[src/rtl/carregador_instrucoes_pkg.sv]
// Slot map and loader state encoding shared by the loader, the processor and the OS code.
package carregador_instrucoes_pkg;

  localparam int unsigned SLOT_SIZE = 32'd1000;
  localparam int unsigned NUM_SLOTS = 32'd7;

  localparam logic [2:0] SLOT_TROCA_CONTEXTO = 3'd0;
  localparam logic [2:0] SLOT_SO             = 3'd1;
  localparam logic [2:0] SLOT_PROG1          = 3'd2;
  localparam logic [2:0] SLOT_PROG2          = 3'd3;
  localparam logic [2:0] SLOT_PROG3          = 3'd4;
  localparam logic [2:0] SLOT_PROG4          = 3'd5;
  localparam logic [2:0] SLOT_PROG5          = 3'd6;

  typedef enum logic [1:0] {
    IDLE    = 2'd0,
    RECEBE  = 2'd1,
    ESCREVE = 2'd2,
    FIM     = 2'd3
  } estado_t;

  // First word address of a slot in instruction RAM.
  function automatic logic [31:0] base_do_slot(input logic [2:0] slot, input int unsigned tamanho);
    return 32'(slot) * tamanho;
  endfunction

endpackage

[src/rtl/empacotador_bytes.sv]
// Byte-to-word shift register: bytes enter MSB-first, word_pronto flags the byte
// that completes a word and palavra carries that completed word in the same cycle.
module empacotador_bytes #(
  parameter int DATA_WIDTH = 32
) (
  input  logic                  clock,
  input  logic                  reset_n,
  input  logic                  limpa,
  input  logic                  aceita,
  input  logic [7:0]            byte_in,
  output logic                  word_pronto,
  output logic [DATA_WIDTH-1:0] palavra
);

  localparam int BYTES  = DATA_WIDTH / 8;
  localparam int CONT_W = (BYTES > 1) ? $clog2(BYTES) : 1;
  localparam logic [CONT_W-1:0] ULTIMO = CONT_W'(BYTES - 1);

  logic [CONT_W-1:0]     contagem_r;
  logic [DATA_WIDTH-1:0] deslocamento_r;

  assign word_pronto = aceita && (contagem_r == ULTIMO);
  assign palavra     = (deslocamento_r << 8) | DATA_WIDTH'(byte_in);

  // Shift accepted bytes in and count them modulo the word size.
  always_ff @(posedge clock) begin
    if (!reset_n) begin
      contagem_r     <= '0;
      deslocamento_r <= '0;
    end else if (limpa) begin
      contagem_r     <= '0;
      deslocamento_r <= '0;
    end else if (aceita) begin
      deslocamento_r <= palavra;
      contagem_r     <= word_pronto ? '0 : contagem_r + CONT_W'(1);
    end
  end

endmodule

[src/rtl/carregador_instrucoes.sv]
// Program loader: packs a valid/ready byte stream into instruction words and writes
// them into the selected program slot of the instruction RAM.
import carregador_instrucoes_pkg::*;

module carregador_instrucoes #(
  parameter int          DATA_WIDTH = 32,
  parameter int          ADDR_WIDTH = 32,
  parameter int unsigned SLOT_SIZE  = 32'd1000,
  parameter int unsigned NUM_SLOTS  = 32'd7
) (
  input  logic                  clock,
  input  logic                  reset_n,
  input  logic                  start,
  input  logic [2:0]            slot,
  input  logic [9:0]            num_words,
  input  logic                  byte_valid,
  input  logic [7:0]            byte_data,
  output logic                  byte_ready,
  output logic                  we,
  output logic [ADDR_WIDTH-1:0] endereco_escrita,
  output logic [DATA_WIDTH-1:0] dado_escrita,
  output logic                  busy,
  output logic                  done,
  output logic                  erro,
  input  logic                  abort
);

  estado_t               estado_r;
  logic                  pronto_r;
  logic                  we_r;
  logic                  busy_r;
  logic                  done_r;
  logic                  erro_r;
  logic [ADDR_WIDTH-1:0] endereco_r;
  logic [DATA_WIDTH-1:0] dado_r;
  logic [ADDR_WIDTH-1:0] base_r;
  logic [9:0]            total_r;
  logic [9:0]            contagem_r;

  logic                  parametros_validos_s;
  logic                  aceita_s;
  logic                  limpa_s;
  logic                  word_pronto_s;
  logic [DATA_WIDTH-1:0] palavra_s;
  logic [9:0]            proxima_contagem_s;

  assign parametros_validos_s = (32'(slot) < NUM_SLOTS) && (num_words != 10'd0)
                                && (32'(num_words) <= SLOT_SIZE);
  // abort must win over a same-cycle handshake, so ready is masked combinationally.
  assign byte_ready         = pronto_r & ~abort;
  assign aceita_s           = byte_valid & byte_ready;
  assign limpa_s            = (estado_r != RECEBE) || abort;
  assign proxima_contagem_s = contagem_r + 10'd1;

  empacotador_bytes #(.DATA_WIDTH(DATA_WIDTH)) u_empacotador (
    .clock       (clock),
    .reset_n     (reset_n),
    .limpa       (limpa_s),
    .aceita      (aceita_s),
    .byte_in     (byte_data),
    .word_pronto (word_pronto_s),
    .palavra     (palavra_s)
  );

  // Load sequencing with all handshake, write-port and status outputs registered.
  always_ff @(posedge clock) begin
    if (!reset_n) begin
      estado_r   <= IDLE;
      pronto_r   <= 1'b0;
      we_r       <= 1'b0;
      busy_r     <= 1'b0;
      done_r     <= 1'b0;
      erro_r     <= 1'b0;
      endereco_r <= '0;
      dado_r     <= '0;
      base_r     <= '0;
      total_r    <= 10'd0;
      contagem_r <= 10'd0;
    end else begin
      we_r   <= 1'b0;
      done_r <= 1'b0;
      case (estado_r)
        IDLE: begin
          if (start && parametros_validos_s) begin
            base_r     <= ADDR_WIDTH'(base_do_slot(slot, SLOT_SIZE));
            total_r    <= num_words;
            contagem_r <= 10'd0;
            erro_r     <= 1'b0;
            busy_r     <= 1'b1;
            pronto_r   <= 1'b1;
            estado_r   <= RECEBE;
          end else if (start) begin
            erro_r <= 1'b1;
          end
        end
        RECEBE: begin
          if (abort) begin
            erro_r   <= 1'b1;
            busy_r   <= 1'b0;
            pronto_r <= 1'b0;
            estado_r <= IDLE;
          end else if (word_pronto_s) begin
            we_r       <= 1'b1;
            endereco_r <= base_r + ADDR_WIDTH'(contagem_r);
            dado_r     <= palavra_s;
            pronto_r   <= 1'b0;
            estado_r   <= ESCREVE;
          end
        end
        ESCREVE: begin
          contagem_r <= proxima_contagem_s;
          if (abort) begin
            erro_r   <= 1'b1;
            busy_r   <= 1'b0;
            estado_r <= IDLE;
          end else if (proxima_contagem_s == total_r) begin
            done_r   <= 1'b1;
            estado_r <= FIM;
          end else begin
            pronto_r <= 1'b1;
            estado_r <= RECEBE;
          end
        end
        FIM: begin
          busy_r   <= 1'b0;
          estado_r <= IDLE;
        end
        default: begin
          busy_r   <= 1'b0;
          pronto_r <= 1'b0;
          estado_r <= IDLE;
        end
      endcase
    end
  end

  assign we               = we_r;
  assign endereco_escrita = endereco_r;
  assign dado_escrita     = dado_r;
  assign busy             = busy_r;
  assign done             = done_r;
  assign erro             = erro_r;

endmodule
[config.mk]
export PLATFORM = asap7
export DESIGN_NAME = carregador_instrucoes
export DESIGN_NICKNAME = d
export VERILOG_FILES = /design/src/rtl/carregador_instrucoes_pkg.sv /design/src/rtl/empacotador_bytes.sv /design/src/rtl/carregador_instrucoes.sv
export SDC_FILE = /design/constraint.sdc
export NUM_CORES = 1
export LEC_CHECK = 0
export BUFFER_PORTS_ARGS = -buffer_cell BUFx4_ASAP7_75t_R
export CAP_MARGIN = 20
export CORE_AREA = 1 1 12.9 13.1
export CORNER = TC
export DETAILED_ROUTE_END_ITERATION = 10
export DIE_AREA = 0 0 13.9 14.1
export PLACE_DENSITY = 0.81
export SYNTH_ARGS = -nofsm -noshare
export SYNTH_HDL_FRONTEND = slang
export SYNTH_SLANG_ARGS = --single-unit
[constraint.sdc]
# times in ps, capacitances in fF
create_clock -name clock -period 341 [get_ports clock]
set_input_delay 34.1 -clock clock [delete_from_list [all_inputs] [get_ports clock]]
set_output_delay 34.1 -clock clock [all_outputs]
set_load 5 [all_outputs]
[asap7_excerpts/config.mk]
# Some lines of asap7/config.mk
# The design's config.mk overrides what is set with ?=.
export DONT_USE_CELLS          = *x1p*_ASAP7* *xp*_ASAP7*
export DONT_USE_CELLS          += SDF* ICG*
export PLACE_DENSITY ?= 0.60
export MIN_ROUTING_LAYER       ?= M2
export MIN_CLK_ROUTING_LAYER   ?= M4
export MAX_ROUTING_LAYER       ?= M7
[asap7_excerpts/tech.lef]
# Some lines of asap7/lef/asap7_tech_1x_201209.lef
LAYER M2
  TYPE ROUTING ;
  DIRECTION HORIZONTAL ;
  WIDTH 0.018 ;
  PITCH 0.045 0.036 ;
END M2
LAYER M3
  TYPE ROUTING ;
  DIRECTION VERTICAL ;
  PITCH 0.036 ;
  WIDTH 0.018 ;
END M3
LAYER M4
  TYPE ROUTING ;
  DIRECTION HORIZONTAL ;
  PITCH 0.048 ;
  WIDTH 0.024 ;
END M4
LAYER M5
  TYPE ROUTING ;
  DIRECTION VERTICAL ;
  PITCH 0.048 ;
  WIDTH 0.024 ;
END M5
LAYER M6
  TYPE ROUTING ;
  DIRECTION HORIZONTAL ;
  PITCH 0.064 ;
  WIDTH 0.032 ;
END M6
LAYER M7
  TYPE ROUTING ;
  DIRECTION VERTICAL ;
  PITCH 0.064 ;
  WIDTH 0.032 ;
  TYPE ROUTING ;
  DIRECTION VERTICAL ;
END M7
# Some lines of asap7/lef/asap7sc7p5t_28_R_1x_220121a.lef
SITE asap7sc7p5t
  CLASS CORE ;
  SIZE 0.054 BY 0.270 ;
END asap7sc7p5t
[asap7_excerpts/setRC.tcl]
# Some lines of asap7/setRC.tcl
# Resistance in kohm and capacitance in fF, per um of wire. Final timing uses extracted values instead.
set_layer_rc -layer M2 -resistance 4.62311E-02 -capacitance 1.84542E-01
set_layer_rc -layer M3 -resistance 3.63251E-02 -capacitance 1.53955E-01
set_layer_rc -layer M4 -resistance 2.03083E-02 -capacitance 1.89434E-01
set_layer_rc -layer M5 -resistance 1.93005E-02 -capacitance 1.71593E-01
set_layer_rc -layer M6 -resistance 1.18619E-02 -capacitance 1.76146E-01
set_layer_rc -layer M7 -resistance 1.25311E-02 -capacitance 1.47030E-01
set_wire_rc -signal -resistance 3.23151E-02 -capacitance 1.73323E-01
set_wire_rc -clock -resistance 5.13971E-02 -capacitance 1.44549E-01
[asap7_excerpts/cells.lib]
/* Excerpt of the cell library that the flow read, with its values unchanged. It holds, for a
   selection of cell families, the type with the most instances after synthesis of the first run. It
   also covers part of the worst setup path after synthesis of the first run. Delay tables are given
   for some arcs of that path. Of an arc's conditions, only those that set its delay on the path are
   kept. All files have the units and conditions of the first. Everything else is left out. */
/* asap7/lib/NLDM/asap7sc7p5t_INVBUF_RVT_TT_nldm_220122.lib.gz */
library (asap7sc7p5t_INVBUF_RVT_TT_nldm_211120) {
  delay_model : table_lookup;
  capacitive_load_unit (1,ff);
  leakage_power_unit : "1pW";
  time_unit : "1ps";
  voltage_unit : "1V";
  nom_temperature : 25;
  nom_voltage : 0.7;
  operating_conditions (PVT_0P7V_25C) {
    process : 1;
    temperature : 25;
    voltage : 0.7;
  }
  cell (BUFx2_ASAP7_75t_R) {
    area : 0.0729;
    leakage_power () {
      value : 136.426;
    }
    pin (Y) {
      direction : output;
      function : "A";
    }
    pin (A) {
      direction : input;
      capacitance : 0.534279;
    }
  }
  cell (INVx1_ASAP7_75t_R) {
    area : 0.04374;
    leakage_power () {
      value : 51.1588;
    }
    pin (Y) {
      direction : output;
      function : "!A";
    }
    pin (A) {
      direction : input;
      capacitance : 0.619928;
    }
  }
}
/* asap7/lib/NLDM/asap7sc7p5t_OA_RVT_TT_nldm_211120.lib.gz */
library (asap7sc7p5t_OA_RVT_TT_nldm_211120) {
  cell (OA211x2_ASAP7_75t_R) {
    area : 0.11664;
    leakage_power () {
      value : 158.446;
    }
    pin (Y) {
      direction : output;
      function : "(A1 * B * C) + (A2 * B * C)";
    }
    pin (A1) {
      direction : input;
      capacitance : 0.488092;
    }
    pin (A2) {
      direction : input;
      capacitance : 0.516908;
    }
    pin (B) {
      direction : input;
      capacitance : 0.393812;
    }
    pin (C) {
      direction : input;
      capacitance : 0.404454;
    }
  }
}
/* asap7/lib/NLDM/asap7sc7p5t_SEQ_RVT_TT_nldm_220123.lib */
library (asap7sc7p5t_SEQ_RVT_TT_nldm_220123) {
  lu_table_template (delay_template_7x7) {
    variable_1 : input_net_transition;
    variable_2 : total_output_net_capacitance;
  }
  cell (DFFHQNx1_ASAP7_75t_R) {
    area : 0.2916;
    leakage_power () {
      value : 229.737;
    }
    pin (QN) {
      direction : output;
      function : "IQN";
      timing () {
        related_pin : "CLK";
        timing_sense : non_unate;
        timing_type : rising_edge;
        cell_fall (delay_template_7x7) {
          index_1 ("5, 10, 20, 40, 80, 160, 320");
          index_2 ("0.72, 1.44, 2.88, 5.76, 11.52, 23.04, 46.08");
          values ( \
            "45.3965, 50.6291, 58.9449, 71.3712, 92.0028, 130.155, 205.035", \
            "47.1353, 52.3665, 60.6831, 73.1098, 93.7363, 131.906, 206.78", \
            "50.4067, 55.6394, 63.9543, 76.3841, 97.0178, 135.181, 210.049", \
            "56.0443, 61.2689, 69.5821, 82.014, 102.663, 140.816, 215.688", \
            "63.7522, 69.0054, 77.3232, 89.7627, 110.403, 148.556, 223.446", \
            "74.2208, 79.4393, 87.7537, 100.194, 120.85, 159.017, 233.905", \
            "88.24, 93.4425, 101.744, 114.199, 134.848, 173.039, 247.907" \
          );
        }
      }
    }
    pin (CLK) {
      direction : input;
      capacitance : 0.474736;
    }
    pin (D) {
      direction : input;
      capacitance : 0.558822;
    }
    ff (IQN,IQNN) {
      clocked_on : "CLK";
      next_state : "!D";
    }
  }
}
/* asap7/lib/NLDM/asap7sc7p5t_SIMPLE_RVT_TT_nldm_211120.lib.gz */
library (asap7sc7p5t_SIMPLE_RVT_TT_nldm_211120) {
  lu_table_template (delay_template_7x7_x1) {
    variable_1 : input_net_transition;
    variable_2 : total_output_net_capacitance;
  }
  cell (MAJx2_ASAP7_75t_R) {
    area : 0.13122;
    pin (Y) {
      direction : output;
      function : "(A * B) + (A * C) + (B * C)";
      timing () {
        related_pin : "C";
        timing_sense : positive_unate;
        timing_type : combinational;
        when : "(!A * B)";
        cell_fall (delay_template_7x7_x1) {
          index_1 ("5, 10, 20, 40, 80, 160, 320");
          index_2 ("1.44, 2.88, 5.76, 11.52, 23.04, 46.08, 92.16");
          values ( \
            "27.1026, 30.654, 36.5086, 46.7065, 65.8418, 103.434, 178.365", \
            "28.7274, 32.2831, 38.1369, 48.3379, 67.4714, 105.066, 179.999", \
            "31.6061, 35.1627, 41.0159, 51.2183, 70.3566, 107.958, 182.889", \
            "36.8218, 40.3671, 46.2383, 56.4334, 75.5673, 113.171, 188.101", \
            "44.6411, 48.3506, 54.463, 64.8294, 84.0649, 121.66, 196.604", \
            "55.4399, 59.5234, 65.8787, 76.5576, 95.9765, 133.694, 208.677", \
            "70.453, 75.0153, 81.9651, 93.1067, 112.764, 150.518, 225.639" \
          );
        }
      }
    }
    pin (A) {
      direction : input;
      capacitance : 0.597618;
    }
    pin (B) {
      direction : input;
      capacitance : 1.12771;
    }
    pin (C) {
      direction : input;
      capacitance : 0.95901;
    }
  }
  cell (NAND2x1_ASAP7_75t_R) {
    area : 0.08748;
    leakage_power () {
      value : 91.2355;
    }
    pin (Y) {
      direction : output;
      function : "(!A) + (!B)";
    }
    pin (A) {
      direction : input;
      capacitance : 0.990183;
    }
    pin (B) {
      direction : input;
      capacitance : 0.990331;
    }
  }
}
# Cells and area after synthesis of the first run, for the excerpt's cell types
# synth_cell_usage
cell	n	total_area_um2
DFFHQNx1	108	31.493
INVx1	95	4.155
OA211x2	88	10.264
NAND2x1	59	5.161
BUFx2	48	3.499
MAJx2	4	0.525
types not in the excerpt (34)	225	25.048
total	627	80.146

# Worst setup path after synthesis of the first run, arc by arc
# No wires, ideal clock.
# synth_path_start
path_kind	reg2reg
launch_clk_at_ps	0.0
# synth_arcs
cell	arc	edges	in_slew_ps	load_cap_fF	arc_delay_ps
DFFHQNx1	CLK->QN	rise->fall	0.0	0.63	43.0
BUFx3	A->Y	fall->fall	18.0	5.36	26.7
INVx1	A->Y	fall->rise	16.7	3.18	21.1
FAx1	B->CON	rise->fall	31.1	1.79	30.3
MAJx2	C->Y	fall->fall	37.9	0.96	35.1
MAJx2	C->Y	fall->fall	10.9	1.93	30.2
MAJx2	C->Y	fall->fall	14.4	0.96	28.8
MAJx2	C->Y	fall->fall	10.7	0.97	27.8
XNOR2x2	A->Y	fall->rise	10.8	0.52	28.3
OA211x2	A2->Y	rise->rise	8.7	0.56	24.1
# synth_path_end
t_arrival_ps	295.4
t_required_ps	320.9
slack_ps	25.5

==> out/results.txt, run 1 <==
Post_cts resized: 0
Most frequent cells in the layout: DFFHQNx1, INVx1, OA211x2
Slew @ Worst Pin: 166 ps
Switching share of total power: 27.4%
Syn Inst Count: 627
N_diodes: 0
CTS Buf Count: 9
Worst slack, placed: 27.6 ps
Final GP Congestion: 0.521
Max Clock Freq: 3170 MHz
Design Area, Final: 91.5 um^2
Clk slew on worst S/H paths: 31 ps
R2R cell count: 8
Clk network pwr share: 32.1%
RR Endpoint: endereco_escrita[9]$_SDFFE_PN0P_
Seq. cell area: 31.5 um^2
Placed Cells incl. Taps: 762
Combinational share of power: 18.2%
Worst Skew: 5.79 ps
Via Count: 5,473
Die extent in y: 14.1 um
# Max-Cap Violations: 0
Area grow syn2layout: 14.2%
Critical Path Sink Type: flip-flop
Fill count: 699
R2R Setup Slk: 26 ps
Layout Cells excl Fill: 797
Post-synthesis instance area: 80.1 um^2
First-pass GRT wire length: 2.36 mm
Worst R2R Start: contagem_r[3]$_SDFFE_PN0P_
Sw Pwr: 0.222 mW
CP max-delay cell: DFFHQNx1
FF+latch count, synth: 108
Clock Sinks: 108
Leading cell type in the layout, fill and taps excluded: DFFHQNx1
Hold Startpoint: slot[0]
Num rows: 44
Drt total wl: 1.47 mm
Hold Vio Cnt, Final: 0
Critical path, cell by cell: NOR2x1, FAx1, MAJx2, MAJx2, MAJx2, MAJx2, XNOR2x2, OA211x2
Final Max Tran Viols: 0
CP dominant cell by count: MAJx2
Fraction of layout cells with a size suffix above 1: 44.1%
Final antenna-violating net count: 0
Type of the worst min-delay path: in -> reg
RSZ-0062 raised after global routing: false
Fin nets: 731
Finished Core Util: 65.1%
Multi-input gate area: 38.9 um^2
Die Area: 196 um^2
Critical path required time: 397 ps
Hold Path Sink: base_r[3]$_SDFFE_PN0P_
Fin crit period: 315 ps
I/O pins: 95
Clock Latency Late Sink: 70 ps
Crit Path Category: reg -> reg
Post-CTS setup buffers: 0
Crit start category: flip-flop
Pin count of the biggest net entering global routing: 53
Outcome: completed
Drt drc: 0
Post-synthesis cell type count: 40
Vias in the first global route: 5,050
Delay of the slowest critical-path stage: 73 ps
Core Area: 140 um^2
Avg Cell Area, Syn: 0.128 um^2
Int Pwr: 0.589 mW
Worst hold slack: 7.07 ps
CTS Hold Bufs: 10
Chip width: 13.9 um
Max-slew headroom: 48.0%
Worst IR Drop VDD: 0.00267 V
# setup viols final: 0
Hold Path Depth: 2
Part of the cycle the worst path needs: 92.4%
CTS tree: built
Area after DPL: 87.5 um^2
Post-synthesis sequential area ratio: 39.3%
Pleak: 92.7 nW
Vias per cell: 6.87
Drt first pass iters: 5
Root Buffer Master: BUFx4
Setup TNS: 0 ps
Reg power frac: 49.7%
PwrDens: 8870 nW/um^2
DP HPWL: 1.08 mm
H-tree levels: 3
Initial DRC Count: 113
Critical Path AT: 371 ps
Crit-path max FO: 5
WL/cell: 1.84 um
Setup WS post-layout: 25.9 ps
IO Port Bufs: 76
YS warnings: 1
Initial core utilization: 57.0%
Clock Tree Buf Depth: 2
GRT Overall Usage: 9.19%
GR Overflow Total: 0
Final Power: 0.812 mW
power groups by stage:
stage / logic [mW] / registers, mW / clock network, mW
2_1_floorplan: 0.131 / 0.415 / 0
3_3_place_gp: 0.140 / 0.420 / 0
3_5_place_dp: 0.143 / 0.420 / 0
4_1_cts: 0.145 / 0.404 / 0.262
5_1_grt: 0.153 / 0.404 / 0.273
6_report: 0.147 / 0.404 / 0.261
flip-flops by register name (all words and copies together) (netlist names):
register	cells
total_r	10
u_empacotador.deslocamento_r	24
u_empacotador.contagem_r	2
erro	1
we	1
estado_r	2
contagem_r	10
base_r	9
dado_escrita	32
pronto_r	1
busy	1
done	1
endereco_escrita	14
worst max path at each step:
stage / startpoint / end / slack [ps] / depth (start not counted)
6_report: contagem_r[3]$_SDFFE_PN0P_ / endereco_escrita[9]$_SDFFE_PN0P_ / 26 / 8
5_1_grt: contagem_r[3]$_SDFFE_PN0P_ / endereco_escrita[9]$_SDFFE_PN0P_ / 19 / 8
4_1_cts: contagem_r[3]$_SDFFE_PN0P_ / endereco_escrita[9]$_SDFFE_PN0P_ / 27 / 8
3_5_place_dp: contagem_r[3]$_SDFFE_PN0P_ / endereco_escrita[9]$_SDFFE_PN0P_ / 28 / 8
3_3_place_gp: contagem_r[3]$_SDFFE_PN0P_ / endereco_escrita[9]$_SDFFE_PN0P_ / 30 / 8
2_1_floorplan: contagem_r[4]$_SDFFE_PN0P_ / endereco_escrita[9]$_SDFFE_PN0P_ / 26 / 9
worst max-delay path, delay by kind of cell (launching register included):
family | cells | cell delay [ps]
simple gates | 1 | 22
compound gates | 1 | 25
xor+xnor | 1 | 29
flops | 1 | 73
fa+ha+maj | 5 | 154
Yosys cell counts:
| library cell | n | share of area (%) |
|---|---|---|
| DFFHQNx1 | 108 | 39 |
| INVx1 | 95 | 5.2 |
| OA211x2 | 88 | 13 |
| NAND2x1 | 59 | 6.4 |
| BUFx2 | 48 | 4.4 |
| AO21x1 | 36 | 3.9 |
| OA21x2 | 22 | 2.8 |
| XNOR2x2 | 19 | 3.8 |
| AND3x1 | 16 | 1.7 |
| AND2x2 | 15 | 1.6 |
| OR2x2 | 14 | 1.5 |
| OR3x1 | 12 | 1.3 |
| NOR2x1 | 11 | 1.2 |
| BUFx3 | 9 | 0.98 |
| OR4x1 | 9 | 1.1 |
| AOI21x1 | 8 | 1.2 |
| XOR2x2 | 7 | 1.4 |
| AND4x1 | 5 | 0.64 |
| OA31x2 | 5 | 1.4 |
| BUFx6f | 4 | 0.73 |
| MAJx2 | 4 | 0.65 |
| BUFx4f | 3 | 0.44 |
| OAI21x1 | 3 | 0.44 |
| OAI22x1 | 3 | 0.55 |
| XNOR2x1 | 3 | 0.65 |
| AND5x1 | 2 | 0.29 |
| AO221x1 | 2 | 0.36 |
| BUFx8 | 2 | 0.44 |
| NOR3x1 | 2 | 0.40 |
| OA22x2 | 2 | 0.36 |
| OR3x2 | 2 | 0.25 |
| AND3x4 | 1 | 0.25 |
| AND4x2 | 1 | 0.15 |
| AO22x1 | 1 | 0.16 |
| AO31x2 | 1 | 0.29 |
| AO32x1 | 1 | 0.15 |
| FAx1 | 1 | 0.25 |
| NAND2x2 | 1 | 0.18 |
| NAND3x1 | 1 | 0.20 |
| TIELOx1 | 1 | 0.055 |
metal layers:
| metal | vias up | track usage [%] | wire length [um] |
|---|---|---|---|
| M1 | 2204 | - | - |
| M2 | 2909 | 20.7 | 579 |
| M3 | 289 | 18.4 | 725 |
| M4 | 71 | 2.47 | 109 |
| M5 | 0 | 3.15 | 54 |
| M6 | 0 | 0 | 0 |
| M7 | - | 0 | 0 |
cell families after synthesis:
logic type / synth area share (%)
AO/OA/AOI/OAI: 24.4
XOR/XNOR: 5.86
adder cells (fa/ha/maj): 0.910
buffers and inverters: 12.1
flip-flops: 39.3
other: 0.0546
AND/OR/NAND/NOR: 17.4
layout make-up:
cell class	count	share of cell area, %
timing repair buffer	115	12.0
tap	88	2.80
multi-input combinational	357	42.5
sequential	108	34.4
inverter	95	4.54
clock buffer	13	2.26
tie	18	0.860
clock inverter	3	0.605
(Power assumes the default switching activity.)
==> run 2, diff against run 1 <==
- CTS_BUF_LIST: unset -> BUFx16f_ASAP7_75t_R
==> run 2 against run 1 <==
  * Sequential power is 1% higher
  * Register-to-register slack better by 4 ps
  * Clock-buffer cell count is 2 lower
  * Non-clock buffer count is 19 lower
  * Core utilization is 0.12 points higher
  * Clock skew is 1.4 ps lower
  * Highest routed layer unchanged
==> out/results.txt, run 2 (synthesized netlist as in run 1, its figures left out) <==
Placed Cells incl. Taps: 762 (unchanged)
Die Area: 196 um^2 (unchanged)
Drt drc: 0 (unchanged)
Clock Tree Buf Depth: 2 (unchanged)
DP HPWL: 1.08 mm (unchanged)
CP delay by family, top: adder cells (unchanged)
Delay of the slowest critical-path stage: 67 ps (was 73 ps)
H-tree levels: 3 (unchanged)
M4 routed WL: 122 um (was 109 um)
Clk slew on worst S/H paths: 14 ps (was 31 ps)
Core Area: 140 um^2 (unchanged)
Clk network pwr share: 40.9% (was 32.1%)
Hold Vio Cnt, Final: 0 (unchanged)
CP max-delay cell: DFFHQNx1 (unchanged)
Crit-path max FO: 5 (unchanged)
Chip width: 13.9 um (unchanged)
Via Count: 5,432 (was 5,473)
Root Buffer Master: BUFx16f (was BUFx4)
Fraction of layout cells with a size suffix above 1: 42.5% (was 44.1%)
PwrDens: 10,200 nW/um^2 (was 8870 nW/um^2)
RSZ-0062 raised after global routing: false (unchanged)
M2 wire length: 579 um (unchanged)
Crit start category: flip-flop (unchanged)
N_diodes: 0 (unchanged)
CTS Hold Bufs: 0 (was 10)
Pleak: 94.3 nW (was 92.7 nW)
Slew @ Worst Pin: 168 ps (was 166 ps)
Post_cts resized: 0 (unchanged)
CTS Buf Count: 9 (unchanged)
Seq. cell area: 31.5 um^2 (unchanged)
Drt first pass iters: 4 (was 5)
Outcome: completed (unchanged)
Worst IR Drop VDD: 0.00363 V (was 0.00267 V)
Critical Path AT: 347 ps (was 371 ps)
Clock Sinks: 108 (unchanged)
Fill count: 706 (was 699)
CTS tree: built (unchanged)
Num rows: 44 (unchanged)
Vias per cell: 6.98 (was 6.87)
Sw Pwr: 0.243 mW (was 0.222 mW)
Reg power frac: 43.8% (was 49.7%)
Crit path buf inv count: 0 (unchanged)
Drt total wl: 1.48 mm (was 1.47 mm)
Int Pwr: 0.694 mW (was 0.589 mW)
Multi-input gate area: 38.9 um^2 (unchanged)
CP dominant cell by count: MAJx2 (unchanged)
IO Port Bufs: 76 (unchanged)
Critical path, cell by cell: NOR2x1, FAx1, MAJx2, MAJx2, MAJx2, MAJx2, XNOR2x2, OA211x2 (unchanged)
First-pass GRT wire length: 2.37 mm (was 2.36 mm)
Area after DPL: 87.5 um^2 (unchanged)
I/O pins: 95 (unchanged)
Initial core utilization: 57.0% (unchanged)
Leading cell type in the layout, fill and taps excluded: DFFHQNx1 (unchanged)
Worst Skew: 4.35 ps (was 5.79 ps)
Setup TNS: 0 ps (unchanged)
Design Area, Final: 91.7 um^2 (was 91.5 um^2)
Pin count of the biggest net entering global routing: 53 (unchanged)
Critical Path Sink Type: flip-flop (unchanged)
Post-CTS setup buffers: 0 (unchanged)
Fin crit period: 311 ps (was 315 ps)
Switching share of total power: 25.9% (was 27.4%)
Final GP Congestion: 0.521 (unchanged)
Most frequent cells in the layout: DFFHQNx1, INVx1, OA211x2 (unchanged)
Fin nets: 712 (was 731)
Final antenna-violating net count: 0 (unchanged)
Vias in the first global route: 5,034 (was 5,050)
M3 WL: 716 um (was 725 um)
Area grow syn2layout: 14.4% (was 14.2%)
Largest register FFs: 32 (unchanged)
GR Overflow Total: 0 (unchanged)
Initial DRC Count: 108 (was 113)
Final Max Tran Viols: 0 (unchanged)
Crit Path Category: reg -> reg (unchanged)
WL/cell: 1.90 um (was 1.84 um)
Layout Cells excl Fill: 778 (was 797)
GRT Overall Usage: 9.30% (was 9.19%)
Part of the cycle the worst path needs: 91.3% (was 92.4%)
Max Clock Freq: 3210 MHz (was 3170 MHz)
Die extent in y: 14.1 um (unchanged)
Clock Latency Late Sink: 50 ps (was 70 ps)
Type of the worst min-delay path: in -> reg (unchanged)
# Max-Cap Violations: 0 (unchanged)
Combinational share of power: 15.4% (was 18.2%)
Critical path required time: 376 ps (was 397 ps)
Max-slew headroom: 47.4% (was 48.0%)
# setup viols final: 0 (unchanged)
==> run 2: worst paths after layout <==
path	slack, ps	end	start	depth (start not counted)
worst max-delay path	30	endereco_escrita[9]$_SDFFE_PN0P_	contagem_r[3]$_SDFFE_PN0P_	8
worst min-delay path	23	pronto_r$_SDFFE_PN0P_	abort	3
worst max register to register	30	endereco_escrita[9]$_SDFFE_PN0P_	contagem_r[3]$_SDFFE_PN0P_	8
worst min register to register	68	u_empacotador.contagem_r[0]$_SDFFE_PP0P_	u_empacotador.contagem_r[0]$_SDFFE_PP0P_	2
==> run 2: final cells by class <==
cell class                 instances  area share, %
tap                               88           2.80
tie                               18          0.859
timing repair buffer              96           10.5
inverter                          95           4.53
multi-input combinational        357           42.4
clock buffer                      11           3.85
sequential                       108           34.3
clock inverter                     5          0.716
==> run 2: metrics by stage <==
step	utilization [%]	setup slack (ps)	hold slack, ps	power, mW
after floorplan	-	25.5	46.1	0.547
after global placement	62.3	30.2	65.0	0.560
after detailed placement	62.3	27.6	67.0	0.563
after CTS	65.3	28.7	22.5	0.938
after global routing	65.3	20.1	22.2	0.955
final	65.3	29.6	23.3	0.937
==> run 2: worst min-delay path: stages <==
cell and delay [ps]:
BUFx4 23, OR4x1 19, OAI21x1 9
==> run 2: routing by layer <==
metal / vias up / global-route usage (%) / part of all wire (%)
M7: - / 0 / 0
M6: 0 / 0 / 0
M5: 0 / 3.13 / 3.7
M4: 69 / 2.61 / 8.3
M3: 298 / 18.6 / 49
M2: 2899 / 20.9 / 39
M1: 2166 / - / -
==> run 2: power by group through the flow <==
| stage | clock (mW) | combinational (mW) | sequential [mW] |
|---|---|---|---|
| 2_1_floorplan | 0 | 0.131 | 0.415 |
| 4_1_cts | 0.384 | 0.143 | 0.410 |
| 3_5_place_dp | 0 | 0.143 | 0.420 |
| 3_3_place_gp | 0 | 0.140 | 0.420 |
| 6_report | 0.383 | 0.144 | 0.410 |
| 5_1_grt | 0.395 | 0.150 | 0.410 |
==> run 3, diff against run 2 <==
- BUFFER_PORTS_ARGS: -buffer_cell BUFx4_ASAP7_75t_R -> unset
- CORE_AREA: 1 1 12.9 13.1 -> 1 1 12.4 12.6
- DIE_AREA: 0 0 13.9 14.1 -> 0 0 13.4 13.6
- DONT_BUFFER_PORTS: unset -> 1
==> run 3 against run 2 <==
  * Final cell count fell by 8.4%
  * Critical endpoint is now estado_r[1]$_SDFFE_PN0P_
  * Combinational power fell by 9%
  * Critical path depth fell by 2
  * Worst hold slack got worse by 23 ps
  * Sequential power barely moved
  * Via count fell by 4.0%
  * Flip-flop and latch count did not move
  * Sequential share of layout area rose by 3.1 points
  * Register-to-register slack got worse by 5 ps
  * Power fell by 6.3%
  * Core utilization rose by 0.20 points
==> out/results.txt, run 3 (synthesized netlist as in run 1, its figures left out) <==
Drt first pass iters: 4 (unchanged)
Setup TNS: 0 ps (unchanged)
N_diodes: 0 (unchanged)
Crit start category: flip-flop (unchanged)
Clock Latency Late Sink: 51 ps (was 50 ps)
CTS Hold Bufs: 6 (was 0)
# setup viols final: 0 (unchanged)
Post_cts resized: 0 (unchanged)
Setup WS post-layout: 24.9 ps (was 29.6 ps)
PwrDens: 10,400 nW/um^2 (was 10,200 nW/um^2)
Chip width: 13.4 um (was 13.9 um)
Critical Path AT: 352 ps (was 347 ps)
WL/cell: 2.00 um (was 1.90 um)
R2R cell count: 6 (was 8)
M4 routed WL: 156 um (was 122 um)
Via Count: 5,215 (was 5,432)
DP HPWL: 1.02 mm (was 1.08 mm)
CTS tree: built (unchanged)
Hold Vio Cnt, Final: 0 (unchanged)
Die Area: 182 um^2 (was 196 um^2)
Worst Skew: 6.38 ps (was 4.35 ps)
Clk slew on worst S/H paths: 14 ps (about the same)
Drt total wl: 1.42 mm (was 1.48 mm)
Fraction of layout cells with a size suffix above 1: 36.7% (was 42.5%)
Crit. Startpoint: contagem_r[3]$_SDFFE_PN0P_ (unchanged)
Clock Tree Buf Depth: 2 (unchanged)
Worst hold slack: 0.603 ps (was 23.3 ps)
Fill count: 646 (was 706)
Largest register FFs: 32 (unchanged)
Worst R2R Start: contagem_r[3]$_SDFFE_PN0P_ (unchanged)
GRT Overall Usage: 9.62% (was 9.30%)
M3 WL: 649 um (was 716 um)
Final antenna-violating net count: 0 (unchanged)
Worst IR Drop VDD: 0.00471 V (was 0.00363 V)
Final Power: 0.878 mW (was 0.937 mW)
Vias in the first global route: 4,858 (was 5,034)
IO Port Bufs: 0 (was 76)
Post-CTS setup buffers: 0 (unchanged)
Num rows: 42 (was 44)
I/O pins: 95 (unchanged)
First-pass GRT wire length: 2.27 mm (was 2.37 mm)
Slew @ Worst Pin: 170 ps (was 168 ps)
GR Overflow Total: 0 (unchanged)
Final GP Congestion: 0.528 (was 0.521)
M2 wire length: 553 um (was 579 um)
Outcome: completed (unchanged)
R2R Setup Slk: 25 ps (was 30 ps)
Initial DRC Count: 119 (was 108)
Max Clock Freq: 3160 MHz (was 3210 MHz)
Worst slack, placed: 25.1 ps (was 27.6 ps)
CP endpoint: estado_r[1]$_SDFFE_PN0P_ (was endereco_escrita[9]$_SDFFE_PN0P_)
Core Area: 129 um^2 (was 140 um^2)
CTS Buf Count: 9 (unchanged)
RSZ-0062 raised after global routing: false (unchanged)
Initial core utilization: 62.3% (was 57.0%)
Layout Cells excl Fill: 713 (was 778)
Drt drc: 0 (unchanged)
Final Max Tran Viols: 0 (unchanged)
Leading cell type in the layout, fill and taps excluded: DFFHQNx1 (unchanged)
Root Buffer Master: BUFx16f (unchanged)
Critical Path Sink Type: flip-flop (unchanged)
RR Endpoint: estado_r[1]$_SDFFE_PN0P_ (was endereco_escrita[9]$_SDFFE_PN0P_)
Critical path required time: 377 ps (was 376 ps)
Fin nets: 651 (was 712)
Clock Sinks: 108 (unchanged)
Crit Path Category: reg -> reg (unchanged)
Vias per cell: 7.31 (was 6.98)
Die extent in y: 13.6 um (was 14.1 um)
H-tree levels: 3 (unchanged)
Part of the cycle the worst path needs: 92.7% (was 91.3%)
Fin crit period: 316 ps (was 311 ps)
Max Used Layer: M5 (unchanged)
Crit-path max FO: 7 (was 5)
Placed Cells incl. Taps: 683 (was 762)
Most frequent cells in the layout: DFFHQNx1, INVx1, OA211x2 (unchanged)
Max-slew headroom: 46.7% (was 47.4%)
Type of the worst min-delay path: in -> reg (unchanged)
Pin count of the biggest net entering global routing: 73 (was 53)
Area grow syn2layout: 5.04% (was 14.4%)
# Max-Cap Violations: 0 (unchanged)
Pleak: 80.1 nW (was 94.3 nW)
run 3: cell types whose count changed in the layout (fill, tap and decap cells not counted), sizes merged:
cell	before	now
CKINVDC	1	0
INV	99	102
BUF	107	44
run 3: stage by stage:
step / cell area, um^2 / util (%)
after floorplan: 80.9 / -
after global placement: 79.7 / 62.0
after detailed placement: 79.7 / 62.0
after CTS: 83.6 / 65.0
after global routing: 84.2 / 65.5
final: 84.2 / 65.5
run 3: power by group:
group	switching [mW]	internal (mW)	total [mW]
registers	0.0116	0.398	0.409
logic	0.0692	0.0619	0.131
clock network	0.147	0.190	0.338
total	0.228	0.650	0.878
run 3: area by class of cell:
type / count / area (um^2) / share of cell area [%]
repair buffers: 35 / 2.97 / 3.53
clock buffers: 9 / 2.89 / 3.43
well taps: 84 / 2.45 / 2.91
inverters: 95 / 4.16 / 4.94
flip-flops and latches: 108 / 31.5 / 37.4
clock inverters: 7 / 0.554 / 0.658
multi-input cells: 357 / 38.9 / 46.2
tie cells: 18 / 0.787 / 0.935
run 3: layer usage:
layer  track usage, %  vias up
M1                  -     2042
M7                  0        -
M4               4.39       63
M3               18.5      307
M5               2.75        0
M2               21.5     2803
M6                  0        0
run 3: worst min-delay path by stage:
| stage | to | from | depth (start not counted) | slack, ps |
|---|---|---|---|---|
| 2_1_floorplan | pronto_r$_SDFFE_PN0P_ | abort | 2 | 46 |
| 3_3_place_gp | endereco_escrita[13]$_SDFFE_PN0P_ | reset_n | 1 | 45 |
| 3_5_place_dp | endereco_escrita[13]$_SDFFE_PN0P_ | reset_n | 1 | 45 |
| 4_1_cts | u_empacotador.deslocamento_r[5]$_SDFFE_PP0P_ | byte_data[5] | 1 | 0.005 |
| 5_1_grt | total_r[3]$_SDFFE_PN0P_ | num_words[3] | 1 | 0.2 |
| 6_report | total_r[7]$_SDFFE_PN0P_ | num_words[7] | 1 | 0.6 |
run 3: worst max-delay path: stages (launching register included):
cell and delay (ps):
DFFHQNx1 69, OR4x1 64, OR4x1 52, XNOR2x1 19, AND4x1 30, AND5x1 44
OA21x2 24
